## config.mk

```make
export PLATFORM = asap7
export DESIGN_NAME = instr_fetch_unit_flat
export DESIGN_NICKNAME = d
export VERILOG_FILES = /design/src/rtl/instr_fetch_if.sv /design/src/rtl/instr_fetch_unit.sv /design/src/flat_wrapper.sv
export SDC_FILE = /design/constraint.sdc
export NUM_CORES = 1
export LEC_CHECK = 0
export ABC_CLOCK_PERIOD_IN_PS = 410
export BUFFER_PORTS_ARGS = -buffer_cell BUFx2_ASAP7_75t_R
export CAP_MARGIN = 20
export CORE_ASPECT_RATIO = 1.2
export CORE_UTILIZATION = 53
export CORNER = TC
export CTS_BUF_LIST = BUFx8_ASAP7_75t_R BUFx16f_ASAP7_75t_R
export DETAILED_ROUTE_END_ITERATION = 10
export PLACE_DENSITY = 0.86
export SLEW_MARGIN = 20
export SYNTH_ARGS = -nofsm -noshare
export SYNTH_HDL_FRONTEND = slang
export SYNTH_SLANG_ARGS = --single-unit
```

## constraint.sdc

```tcl
# times in ps, capacitances in fF
create_clock -name clk -period 410 [get_ports clk]
set_input_delay 82 -clock clk [delete_from_list [all_inputs] [get_ports clk]]
set_output_delay 82 -clock clk [all_outputs]
set_load 5 [all_outputs]
```

## src/rtl/instr_fetch_if.sv

```systemverilog
// Signal bundle between the instruction fetch unit, the decode stage and instruction memory.
// The master modport is the fetch unit; the slave modport is everything around it.
interface instr_fetch_if;
   logic        en_pc;
   logic        en_IF;
   logic        flush;
   logic        pcSrc;
   logic [31:0] branchPC;
   logic        imem_req;
   logic [31:0] imem_addr;
   logic        imem_gnt;
   logic        imem_rvalid;
   logic [31:0] imem_rdata;
   logic [31:0] if_pc;
   logic [31:0] if_instr;
   logic        if_valid;

   modport master (
      input  en_pc, en_IF, flush, pcSrc, branchPC,
      input  imem_gnt, imem_rvalid, imem_rdata,
      output imem_req, imem_addr,
      output if_pc, if_instr, if_valid
   );

   modport slave (
      output en_pc, en_IF, flush, pcSrc, branchPC,
      output imem_gnt, imem_rvalid, imem_rdata,
      input  imem_req, imem_addr,
      input  if_pc, if_instr, if_valid
   );
endinterface

```

## src/rtl/instr_fetch_unit.sv

```systemverilog
// IF stage: owns the fetch PC, runs one outstanding req/gnt/rvalid transaction at a time,
// buffers returned words in a small FIFO and feeds the IF/ID register with stall/flush/redirect.
module instr_fetch_unit #(
   parameter logic [31:0] RESET_PC  = 32'h0000_0000,
   parameter int          BUF_DEPTH = 2,
   parameter logic [31:0] NOP_INSTR = 32'h0000_0000
) (
   input  logic          clk,
   input  logic          rst,
   instr_fetch_if.master bus
);

   localparam int PW = (BUF_DEPTH > 1) ? $clog2(BUF_DEPTH) : 1;
   localparam int CW = $clog2(BUF_DEPTH + 1);

   typedef enum logic [1:0] {IDLE, WAIT, DISCARD} state_t;

   state_t          state_reg, state_next;
   logic [31:0]     fpc_reg;
   logic [31:0]     req_pc_reg;
   logic [31:0]     buf_pc    [BUF_DEPTH];
   logic [31:0]     buf_instr [BUF_DEPTH];
   logic [PW-1:0]   rd_ptr_reg, wr_ptr_reg;
   logic [CW-1:0]   count_reg;
   logic [31:0]     if_pc_reg, if_instr_reg;
   logic            if_valid_reg;

   logic            req, grant, push, pop, empty;

   function automatic logic [PW-1:0] ptr_inc(input logic [PW-1:0] p);
      return (p == PW'(BUF_DEPTH - 1)) ? '0 : p + PW'(1);
   endfunction

   always_ff @(posedge clk or posedge rst) begin
      if (rst) state_reg <= IDLE;
      else     state_reg <= state_next;
   end

   always_comb begin
      state_next = state_reg;
      case (state_reg)
         IDLE:    if (grant) state_next = WAIT;
         WAIT:    if (bus.imem_rvalid) state_next = IDLE;
                  else if (bus.pcSrc)  state_next = DISCARD;
         DISCARD: if (bus.imem_rvalid) state_next = IDLE;
         default: state_next = IDLE;
      endcase
   end

   // Requests only launch when the FIFO has a free slot, so a response can always be pushed.
   always_comb begin
      req  = 1'b0;
      push = 1'b0;
      if (!rst && state_reg == IDLE && bus.en_pc && !bus.pcSrc &&
          count_reg < CW'(BUF_DEPTH))
         req = 1'b1;
      if (state_reg == WAIT && bus.imem_rvalid && !bus.pcSrc)
         push = 1'b1;
   end

   assign grant         = req & bus.imem_gnt;
   assign bus.imem_req  = req;
   assign bus.imem_addr = fpc_reg;
   assign empty         = (count_reg == '0);
   assign pop           = !bus.pcSrc && (bus.flush || bus.en_IF) && !empty;

   always_ff @(posedge clk or posedge rst) begin
      if (rst) begin
         fpc_reg    <= RESET_PC;
         req_pc_reg <= '0;
      end else if (bus.pcSrc) begin
         fpc_reg    <= bus.branchPC;
      end else if (grant) begin
         req_pc_reg <= fpc_reg;
         fpc_reg    <= fpc_reg + 32'd4;
      end
   end

   always_ff @(posedge clk or posedge rst) begin
      if (rst) begin
         rd_ptr_reg <= '0;
         wr_ptr_reg <= '0;
         count_reg  <= '0;
      end else if (bus.pcSrc) begin
         rd_ptr_reg <= '0;
         wr_ptr_reg <= '0;
         count_reg  <= '0;
      end else begin
         if (push) wr_ptr_reg <= ptr_inc(wr_ptr_reg);
         if (pop)  rd_ptr_reg <= ptr_inc(rd_ptr_reg);
         case ({push, pop})
            2'b10:   count_reg <= count_reg + CW'(1);
            2'b01:   count_reg <= count_reg - CW'(1);
            default: count_reg <= count_reg;
         endcase
      end
   end

   // Entry storage needs no reset: count_reg decides which slots are meaningful.
   generate
      for (genvar gi = 0; gi < BUF_DEPTH; gi++) begin : g_entry
         always_ff @(posedge clk) begin
            if (push && wr_ptr_reg == PW'(gi)) begin
               buf_pc[gi]    <= req_pc_reg;
               buf_instr[gi] <= bus.imem_rdata;
            end
         end
      end
   endgenerate

   always_ff @(posedge clk or posedge rst) begin
      if (rst) begin
         if_pc_reg    <= '0;
         if_instr_reg <= NOP_INSTR;
         if_valid_reg <= 1'b0;
      end else if (bus.pcSrc || bus.flush) begin
         if_instr_reg <= NOP_INSTR;
         if_valid_reg <= 1'b0;
      end else if (bus.en_IF) begin
         if (!empty) begin
            if_pc_reg    <= buf_pc[rd_ptr_reg];
            if_instr_reg <= buf_instr[rd_ptr_reg];
            if_valid_reg <= 1'b1;
         end else begin
            if_instr_reg <= NOP_INSTR;
            if_valid_reg <= 1'b0;
         end
      end
   end

   assign bus.if_pc    = if_pc_reg;
   assign bus.if_instr = if_instr_reg;
   assign bus.if_valid = if_valid_reg;

endmodule

```

## src/flat_wrapper.sv

```systemverilog
// flat-port wrapper written by rule: the top's interface ports become plain ports
module instr_fetch_unit_flat 
#(
   parameter logic [31:0] RESET_PC  = 32'h0000_0000,
   parameter int          BUF_DEPTH = 2,
   parameter logic [31:0] NOP_INSTR = 32'h0000_0000
)
  (clk, rst, bus_en_pc, bus_en_IF, bus_flush, bus_pcSrc, bus_branchPC, bus_imem_gnt, bus_imem_rvalid, bus_imem_rdata, bus_imem_req, bus_imem_addr, bus_if_pc, bus_if_instr, bus_if_valid);
  instr_fetch_if bus_i ();
  input  logic clk;
  input  logic rst;
  input wire logic [$bits(bus_i.en_pc)-1:0] bus_en_pc;
  input wire logic [$bits(bus_i.en_IF)-1:0] bus_en_IF;
  input wire logic [$bits(bus_i.flush)-1:0] bus_flush;
  input wire logic [$bits(bus_i.pcSrc)-1:0] bus_pcSrc;
  input wire logic [$bits(bus_i.branchPC)-1:0] bus_branchPC;
  input wire logic [$bits(bus_i.imem_gnt)-1:0] bus_imem_gnt;
  input wire logic [$bits(bus_i.imem_rvalid)-1:0] bus_imem_rvalid;
  input wire logic [$bits(bus_i.imem_rdata)-1:0] bus_imem_rdata;
  output wire logic [$bits(bus_i.imem_req)-1:0] bus_imem_req;
  output wire logic [$bits(bus_i.imem_addr)-1:0] bus_imem_addr;
  output wire logic [$bits(bus_i.if_pc)-1:0] bus_if_pc;
  output wire logic [$bits(bus_i.if_instr)-1:0] bus_if_instr;
  output wire logic [$bits(bus_i.if_valid)-1:0] bus_if_valid;
  assign bus_i.en_pc = bus_en_pc;
  assign bus_i.en_IF = bus_en_IF;
  assign bus_i.flush = bus_flush;
  assign bus_i.pcSrc = bus_pcSrc;
  assign bus_i.branchPC = bus_branchPC;
  assign bus_i.imem_gnt = bus_imem_gnt;
  assign bus_i.imem_rvalid = bus_imem_rvalid;
  assign bus_i.imem_rdata = bus_imem_rdata;
  assign bus_imem_req = bus_i.imem_req;
  assign bus_imem_addr = bus_i.imem_addr;
  assign bus_if_pc = bus_i.if_pc;
  assign bus_if_instr = bus_i.if_instr;
  assign bus_if_valid = bus_i.if_valid;
  instr_fetch_unit #(.RESET_PC(RESET_PC), .BUF_DEPTH(BUF_DEPTH), .NOP_INSTR(NOP_INSTR)) u_core (.clk(clk), .rst(rst), .bus(bus_i));
endmodule
```

==> metrics, run 1 <==
status completed; Hold Vio Cnt, Final 0; Max IR drop VDD ~4.7 mV; Layout Utilization about three fifths; fmax between 2000 and 3000 MHz; worst hold endpoint u_core.buf_instr[0][31]; root buf cell BUFx8; Mapped Area ~170 µm²; sequential share of the synthesized area a little over half; Worst EP arrival a little over 300 ps; Final nets roughly 1,500; fraction of registers with async set/reset about half; grt total ovfl 0; CP Cell Sequence NAND2x1, OR5x2, INVx5, BUFx2; clock latency on the worst-skew pair between 80 and 90 ps; Layout Skew 8.549 ps; FF-to-FF End u_core.bus.imem_addr[14]; max_cap viols 0; final setup violation count 0; setup TNS 0 ps; R2R depth 7; Relative slew margins 43.61%; post-DR wirelength/cell 2.012 µm; Worst Hold Class in2reg; Post-Synthesis Cells ~1,200; post-synthesis sequential element count about 260; Final min period 392.1 ps; Final ANT Viol Nets 0; ant diodes 0; GRT Overall Usage around 9.9%; Critical Path End Type output port; crit-path leading delay family simple AND/OR/NAND/NOR gates; CP max-delay cell DFFASRHQNx1; Reg clk slew, reported paths approximately 17 ps; vias in the first global route 10,681; Pwr Density roughly 9300 mW/mm²; PortBufs 169; Leakage approximately 0.15 µW; WP data required ~330 ps; H-tree depth 1; Core Area ~320 µm²; final WL about 3300 µm; Distinct cells, synth 42; worst slew pin tran 180.4 ps; Starting Density between 50% and 60%; Detailed Place HPWL 2304 µm; CTS tree done; CP Max Fanout 19; Die Area between 300 and 400 µm²; Pre-antenna DRT Iters 4; FF-to-FF Start u_core.count_reg[1]; slowest stage delay, CP between 70 and 80 ps; drt initial violations 285; biggest registers after layout u_core.buf_instr x64, u_core.buf_pc x64; die width roughly 18 µm; global-route wire length before repair between 5000 and 6000 µm; largest net degree at the start of global routing 75; GR Util M2 a little over a fifth; FF+latch area 88.50 µm²; fill count roughly 1,600; startpoint type of the worst setup path flip-flop; remaining routing DRC violations 0; area of the multi-input gates just under 70 µm²; GP Congestion approximately 0.54; Worst Setup Path Type reg2out; clk buf depth 3; Final Cycle Share between 90 and 100%; min-delay src bus_imem_rdata[31]; R2R setup slack 61 ps; Post-synth top flop DFFASRHQNx1; layout overhead on the synthesized area 15.43%; GRT M4 Usage under 10%; Vias per Instance 6.945; I/O Pins 170; M3 GRT Util about 21%; hold depth 2; share of cells above drive strength 1 30.16%; Yosys warning count 1; Slew Viols, Final 0; number of clock sinks 263; buffer and inverter count on the worst path 2; num rows 72; busiest grt layer M2; CTS hold repair buffers 0; routed via count approximately 11,000; post-synthesis area per instance around 0.14 µm²; Die H between 20 and 25 µm; RSZ-0062 raised after global routing false; total CTS buffers 29
synth_stat cells (all sizes together), types with 32 or more instances:
| cell | instances | area (µm²) |
|---|---|---|
| DFFHQN | 128 | 37.32 |
| AO21 | 160 | 14.08 |
| NOR2 | 72 | 6.299 |
| NAND2 | 89 | 7.844 |
| OAI22 | 32 | 4.666 |
| OA21 | 57 | 5.817 |
| AOI21 | 43 | 5.016 |
| OA211 | 38 | 4.432 |
| INV | 146 | 6.459 |
| BUF | 77 | 6.240 |
| AND2 | 76 | 6.707 |
| DFFASRHQN | 135 | 51.18 |
cell usage in the layout, fill, tap and decap left out, types with 20 or more instances in the layout:
| cell type | netlist | final |
|---|---|---|
| OR3x1 | 23 | 23 |
| NAND2x1 | 88 | 88 |
| AO21x1 | 154 | 153 |
| DFFHQNx1 | 128 | 128 |
| TIEHIx1 | 1 | 135 |
| OA21x2 | 57 | 57 |
| BUFx8 | 0 | 35 |
| OA211x2 | 38 | 38 |
| OAI22x1 | 32 | 32 |
| AND2x2 | 75 | 75 |
| NOR2x1 | 72 | 72 |
| INVx1 | 144 | 151 |
| AND3x1 | 20 | 20 |
| AOI21x1 | 43 | 43 |
| DFFASRHQNx1 | 135 | 135 |
| BUFx2 | 68 | 169 |
report_power, final:
part           total [µW]  switching [µW]  internal, µW
Clock                 562             264           298
Sequential            898            75.1           822
Combinational         369             178           191
Total                1830             517          1310
final cells by class:
cell class	instances	area share (%)
flip-flops and latches	263	45.16
repair buffers	195	7.746
inverters	146	3.333
clock inverters	18	0.5060
multi-input cells	690	34.97
well taps	144	2.143
tie cells	135	3.013
clock buffers	35	3.125
cells by family (layout without fill, tap and decap cells):
logic type | after synthesis | after routing | share of synthesized area (%)
xor+xnor | 5 | 5 | 0.4810
other cells | 1 | 135 | 0.02577
compound gates | 368 | 368 | 23.05
buf+inv | 223 | 394 | 7.481
simple gates | 317 | 317 | 16.83
flops | 263 | 263 | 52.13
per-stage QoR:
stage               hold slack, ps  cell area [µm²]  total power [µW]  setup WS (ps)  cells
floorplan                    52.07            175.6              1219          119.6   1311
global placement             53.20            188.5              1275          65.13   1569
detailed placement           53.75            188.5              1284          60.77   1569
CTS                          16.22            195.6              1834          7.702   1622
global route                 15.39            196.0              1881          9.129   1626
finish                       19.28            196.0              1829          17.95   1626
per-layer routing:
metal  wire length, µm  vias up
M6                   0        0
M1                   -     4354
M4                 328      114
M5                 107        0
M7                   0        -
M3                1664      684
M2                1169     6140
repair_timing:
action | in CTS | in global routing
gates resized for setup | 0 | 0
setup buffers | 0 | 4
endpoints found under the hold margin | 0 | 0
endpoints found under the setup margin | 0 | 1
worst max-delay path by stage:
stage	slack (ps)	cells after the start	end	from
detailed placement	61	7	u_core.bus.imem_addr[24]	rst
finish	18	4	bus_imem_req	u_core.count_reg[1]
global placement	65	7	u_core.bus.imem_addr[24]	rst
floorplan	120	8	u_core.bus.imem_addr[16]	u_core.count_reg[1]
global route	9	4	bus_imem_req	u_core.state_reg[1]
CTS	8	4	bus_imem_req	u_core.count_reg[1]
Note: power is estimated with default switching activity, not from simulation.
==> run 2: changes to the inputs <==
ABC_AREA = 1   (was default)
==> run 2 against run 1 <==
Clock skew fell by 2.5 ps. Highest routed layer unchanged. Critical path depth fell by 1. Cell count rose by 10%. Critical path type unchanged. Sequential power rose by 33%. Synthesized cell count rose by 14%. Utilization fell by 0.53 points.
==> metrics, run 2 <==
Hold Vio Cnt, Final 0 (unchanged); Final nets 1,693 (+11%); Final Cycle Share 84.85% (-11 points); Leakage 0.1458 µW (-4.3%); fraction of registers with async set/reset 51.33% (unchanged); fmax 2875 MHz (+13%); Core Area 335.5 µm² (+5.8%); GP Congestion 0.5620 (+4.3%); Layout Utilization 61.28% (-0.53 points); die width 18.86 µm (+2.8%); Layout Skew 6.015 ps (-2.534 ps); post-DR wirelength/cell 1.816 µm (-9.7%); Detailed Place HPWL 2322 µm (+0.80%); total setup buffers inserted after CTS 0 (unchanged); fin cells 1,793 (+10%); Final min period 347.9 ps (-44.18 ps); root buf cell BUFx8; number of clock sinks 263 (unchanged); Worst Hold Class in2reg; cell accounting for the most synthesized area DFFASRHQNx1; WP data required 328 ps (about the same); setup TNS 0 ps (unchanged); clk buf depth 3 (unchanged); slowest stage delay, CP 74 ps (-5 ps); worst slew pin tran 181.9 ps (+1.485 ps); post-synthesis sequential element count 263 (unchanged); Die Area 419.1 µm² (+5.8%); post-synthesis area per instance 0.1342 µm² (-6.9%); WHS 16.37 ps (-2.911 ps); sequential share of the synthesized area 48.98% (-3.2 points); GRT M4 Usage 2.908% (+0.33 points); biggest registers after layout u_core.buf_instr x64, u_core.buf_pc x64; global-route wire length before repair 5323 µm (+0.99%); final setup violation count 0 (unchanged); PortBufs 169 (unchanged); max_cap viols 0 (unchanged); Critical Path End Type output port; total CTS buffers 30 (+3.4%); Relative slew margins 43.15% (-0.46 points); num rows 74 (+2.8%); Post-synth top flop DFFASRHQNx1; Worst Setup Path Type reg2out; Max IR drop VDD 4.470 mV (-5.3%); Pwr Density 13,450 mW/mm² (+44%); share of the synthesized area in the top cell type 28.32% (-1.8 points); routed via count 11,703 (+3.6%); Placed Cells 1,737 (+11%); commonest non-fill, non-tap cell in the layout NOR2x1; CP Max Fanout 5 (-14); busiest grt layer M2; M3 GRT Util 20.09% (-1.4 points); final WL 3256 µm (-0.46%); Reg clk slew, reported paths 16 ps (about the same); ant diodes 0 (unchanged); H-tree depth 1 (unchanged); Vias per Instance 6.527 (-6.0%); share of cells above drive strength 1 19.39% (-11 points); GRT Overall Usage 9.486% (-0.38 points); clock latency on the worst-skew pair 84 ps (about the same); vias in the first global route 10,942 (+2.4%); post_cts resized 0 (unchanged); CP Cell Sequence AND2x2, AND3x1, BUFx2; grt total ovfl 0 (unchanged); area of the multi-input gates 76.87 µm² (+12%); startpoint type of the worst setup path flip-flop; Post-Synthesis Cells 1,346 (+14%); cell types with the highest counts after synthesis 284 x NOR2x1, 259 x AO21x1, 186 x INVx1; dominant cell by count in the synthesized netlist NOR2x1; Final ANT Viol Nets 0 (unchanged); Die H 22.23 µm (+2.9%); GR Util M2 21.10% (-0.80 points); Distinct cells, synth 31 (-26%); FF+latch area 88.50 µm² (unchanged); layout overhead on the synthesized area 13.81%; Synth area leaders DFFASRHQNx1 28%, DFFHQNx1 21%, NOR2x1 14%; CTS hold repair buffers 0 (unchanged); I/O Pins 170 (unchanged); CP max-delay cell DFFASRHQNx1; CTS tree done; RSZ-0062 raised after global routing false; Slew Viols, Final 0 (unchanged); Starting Density 53.85% (+0.30 points); Mapped Area 180.7 µm² (+6.4%); fill count 1,701 (+6.5%); remaining routing DRC violations 0 (unchanged); largest net degree at the start of global routing 98 (+31%); drt initial violations 238 (-16%); Worst EP arrival 266 ps (-44 ps); status completed; commonest non-fill, non-tap cells in the layout 284 x NOR2x1, 259 x AO21x1, 202 x INVx1; Pre-antenna DRT Iters 4 (unchanged); Yosys warning count 1 (unchanged)
run 2: changes by cell type after synthesis, moves of 21 or more:
cell     change
OA21x2      -57
BUFx2       -21
INVx1       +42
AOI21x1     -22
OA211x2     -38
AO22x1      +23
AO21x1     +105
OAI22x1     -32
OAI21x1     +33
NOR2x1     +212
NAND2x1     -21
run 2: final cells by class:
class	instances	share of cell area [%]
multi-input combinational	814	37.38
tie	135	2.872
inverter	190	4.112
tap	148	2.099
clock buffer	34	2.893
sequential	263	43.04
clock inverter	22	0.5389
timing repair buffer	187	7.069
run 2: worst max-delay path: cells and delay by family, from the launching register on:
family | cells | cell delay (ps)
buffers and inverters | 1 | 38
flip-flops | 1 | 74
AND/OR/NAND/NOR | 2 | 67
run 2: worst paths after layout:
| check | start | end | slack, ps | depth (start not counted) |
|---|---|---|---|---|
| max reg2reg | u_core.count_reg[0] | u_core.bus.if_pc[17] | 104 | 7 |
| min in group asynchronous | rst | u_core.req_pc_reg[7] | 37 | 2 |
| max | u_core.state_reg[1] | bus_imem_req | 62 | 3 |
| min | bus_branchPC[8] | u_core.bus.imem_addr[8] | 16 | 3 |
| min reg2reg | u_core.req_pc_reg[30] | u_core.buf_pc[0][30] | 67 | 2 |
| max in group asynchronous | rst | u_core.bus.if_pc[19] | 277 | 3 |
run 2: cells by family (layout without fill, tap and decap cells):
group / Yosys count / after routing / share of synthesized area [%]
buffers and inverters: 268 / 433 / 8.456
XOR/XNOR: 11 / 11 / 0.9764
other: 1 / 135 / 0.02421
flip-flops: 263 / 263 / 48.98
AND/OR/NAND/NOR: 435 / 435 / 21.71
AO/OA/AOI/OAI: 368 / 368 / 19.85
run 2: layer usage:
layer | routed length [µm] | vias to the layer above | share of wire (%)
M1 | - | 4634 | -
M2 | 1176 | 6280 | 36
M3 | 1597 | 693 | 49
M4 | 384 | 96 | 12
M5 | 97 | 0 | 3.0
M6 | 0 | 0 | 0
M7 | 0 | - | 0
run 2: stage by stage:
stage / total power (µW) / area [µm²] / setup slack [ps]
after floorplan: 2069 / 186.6 / 151.7
after global placement: 2217 / 198.6 / 84.96
after detailed placement: 2235 / 198.6 / 81.00
after CTS: 2779 / 205.6 / 57.89
after global routing: 2863 / 205.6 / 50.77
final: 2766 / 205.6 / 62.13
run 2: where the power goes:
group	internal [µW]	switching [µW]
Sequential	1060	127
Clock	291	263
Combinational	473	548
==> run 3: changes to the inputs <==
ABC_CLOCK_PERIOD_IN_PS = 310   (was 410)
clock period = 310 ps   (was 410 ps; I/O delays follow)
==> run 3 against run 2 <==
Sequential share of layout area shrank 1.1 points. Combinational power grew 35%. Utilization grew 1.7 points. Via count grew 1.3%. Count of clock-buffer cells in the layout is the same. Design area grew 2.7%. Die area is the same. Register-to-register slack lost 70 ps. Hold slack lost 4.9 ps. Setup slack lost 52 ps. Largest power group unchanged. Total power grew 33%.
==> metrics, run 3 (same netlist as run 2, synthesis figures left out) <==
CP startpoint u_core.bus.imem_addr[23]; GP Congestion 0.5539 (-1.4%); Die Area 419.1 µm² (unchanged); final WL 3351 µm (+2.9%); final worst setup slack 10.14 ps (-51.98 ps); Final Cycle Share between 90% and 100%; R2R depth 6 (-1); global-route wire length before repair 5469 µm (+2.7%); GRT Overall Usage 9.750% (+0.26 points); WP data required 248 ps (-80 ps); die width 18.86 µm (unchanged); Core Area 335.5 µm² (unchanged); Layout Skew 6.325 ps (+0.3103 ps); min-delay src bus_branchPC[16]; Hold Vio Cnt, Final 0 (unchanged); Pwr Density 17,430 mW/mm² (+30%); RSZ-0062 raised after global routing false; Worst Setup Path Type reg2out; total CTS buffers 30 (unchanged); Pwr Total 3681 µW (+33%); final setup violation count 0 (unchanged); Reg clk slew, reported paths 16 ps (about the same); Final min period 299.9 ps; FF-to-FF Start u_core.bus.imem_addr[2]; grt total ovfl 0 (unchanged); commonest non-fill, non-tap cells in the layout 284 x NOR2x1, 259 x AO21x1, 211 x BUFx2; Slew Viols, Final 0 (unchanged); Max IR drop VDD 6.026 mV (+35%); commonest non-fill, non-tap cell in the layout NOR2x1; remaining routing DRC violations 0 (unchanged); startpoint type of the worst setup path flip-flop; layout overhead on the synthesized area 16.88%; biggest registers after layout u_core.buf_instr x64, u_core.buf_pc x64; CTS tree done; max_cap viols 0 (unchanged); Pre-antenna DRT Iters 4 (unchanged); number of clock sinks 263 (unchanged); Final nets 1,756 (+3.7%); Leakage 0.1538 µW (+5.5%); Vias per Instance 6.386 (-2.2%); H-tree depth 1 (unchanged); setup TNS 0 ps (unchanged); R2R setup slack 33 ps (-70 ps); Detailed Place HPWL 2398 µm (+3.3%); PortBufs 169 (unchanged); fmax roughly 3300 MHz; Layout Utilization 62.94% (+1.7 points); CP Max Fanout 5 (unchanged); Final ANT Viol Nets 0 (unchanged); vias in the first global route 11,325 (+3.5%); share of cells above drive strength 1 22.42% (+3.0 points); Critical Path End Type output port; num rows 74 (unchanged); Worst EP arrival 238 ps (-28 ps); post-DR wirelength/cell 1.805 µm (-0.58%); clk buf depth 3 (unchanged); status completed; Starting Density 53.85% (unchanged); WHS 11.51 ps (-4.860 ps); largest net degree at the start of global routing 67 (-32%); routed via count 11,853 (+1.3%); root buf cell BUFx8; I/O Pins 170 (unchanged); clock latency on the worst-skew pair 84 ps (about the same); drt initial violations 337 (+42%); Die H 22.23 µm (unchanged); Relative slew margins 60.06% (+17 points); worst slew pin tran 127.8 ps (-54.12 ps); hold depth 4 (+1); Worst Hold Class in2reg; ant diodes 0 (unchanged); DP Worst Slack 28.92 ps (-52.08 ps)
[run 3: worst max-delay path, cell delays in order, from the launching register on]
cell         delay [ps]
DFFASRHQNx1          83
INVx1                33
BUFx2                37
[run 3: cell type report]
class	count	area, µm²
Fill cell	1626	124.4
Sequential cell	263	88.50
Multi-Input combinational cell	814	76.98
Timing Repair Buffer	250	19.99
Inverter	190	8.456
Clock buffer	34	5.949
Tie cell	135	5.905
Tap cell	148	4.316
Clock inverter	22	1.094
[run 3: per-stage QoR]
| stage | std cells | cell area, µm² |
|---|---|---|
| 3_3_place_gp | 1755 | 200.7 |
| 5_1_grt | 1856 | 211.2 |
| 3_5_place_dp | 1755 | 200.7 |
| 4_1_cts | 1854 | 210.9 |
| 2_1_floorplan | 1480 | 186.6 |
| 6_report | 1856 | 211.2 |
[run 3: timing repair]
item / 4_1_cts / 5_1_grt
endpoints found under the setup margin: 1 / 1
hold buffers: 41 / 2
resized for setup: 2 / 2
setup buffers: 2 / 0
pin swaps: 0 / 0
endpoints found under the hold margin: 72 / 4
[run 3: worst paths after layout]
kind                                            endpoint
worst max-delay path                   bus_imem_addr[23]
worst min-delay path            u_core.bus.imem_addr[16]
worst max register to register  u_core.bus.imem_addr[17]
worst min register to register      u_core.buf_pc[1][30]
max in group asynchronous            u_core.state_reg[0]
min in group asynchronous            u_core.count_reg[0]
[run 3: power breakdown]
part	leakage, µW	switching, µW	internal [µW]
Clock	0.00891	344	385
Combinational	0.0945	735	644
Sequential	0.0504	167	1410
Total	0.154	1250	2430
[run 3: routing by layer]
| layer | vias up | wire (µm) | track usage (%) | part of all wire [%] |
|---|---|---|---|---|
| M7 | - | 0 | 0 | 0 |
| M6 | 0 | 0 | 0 | 0 |
| M5 | 0 | 96 | 2.172 | 2.9 |
| M4 | 103 | 351 | 2.594 | 10 |
| M3 | 668 | 1694 | 20.85 | 51 |
| M2 | 6322 | 1209 | 21.88 | 36 |
| M1 | 4760 | - | - | - |
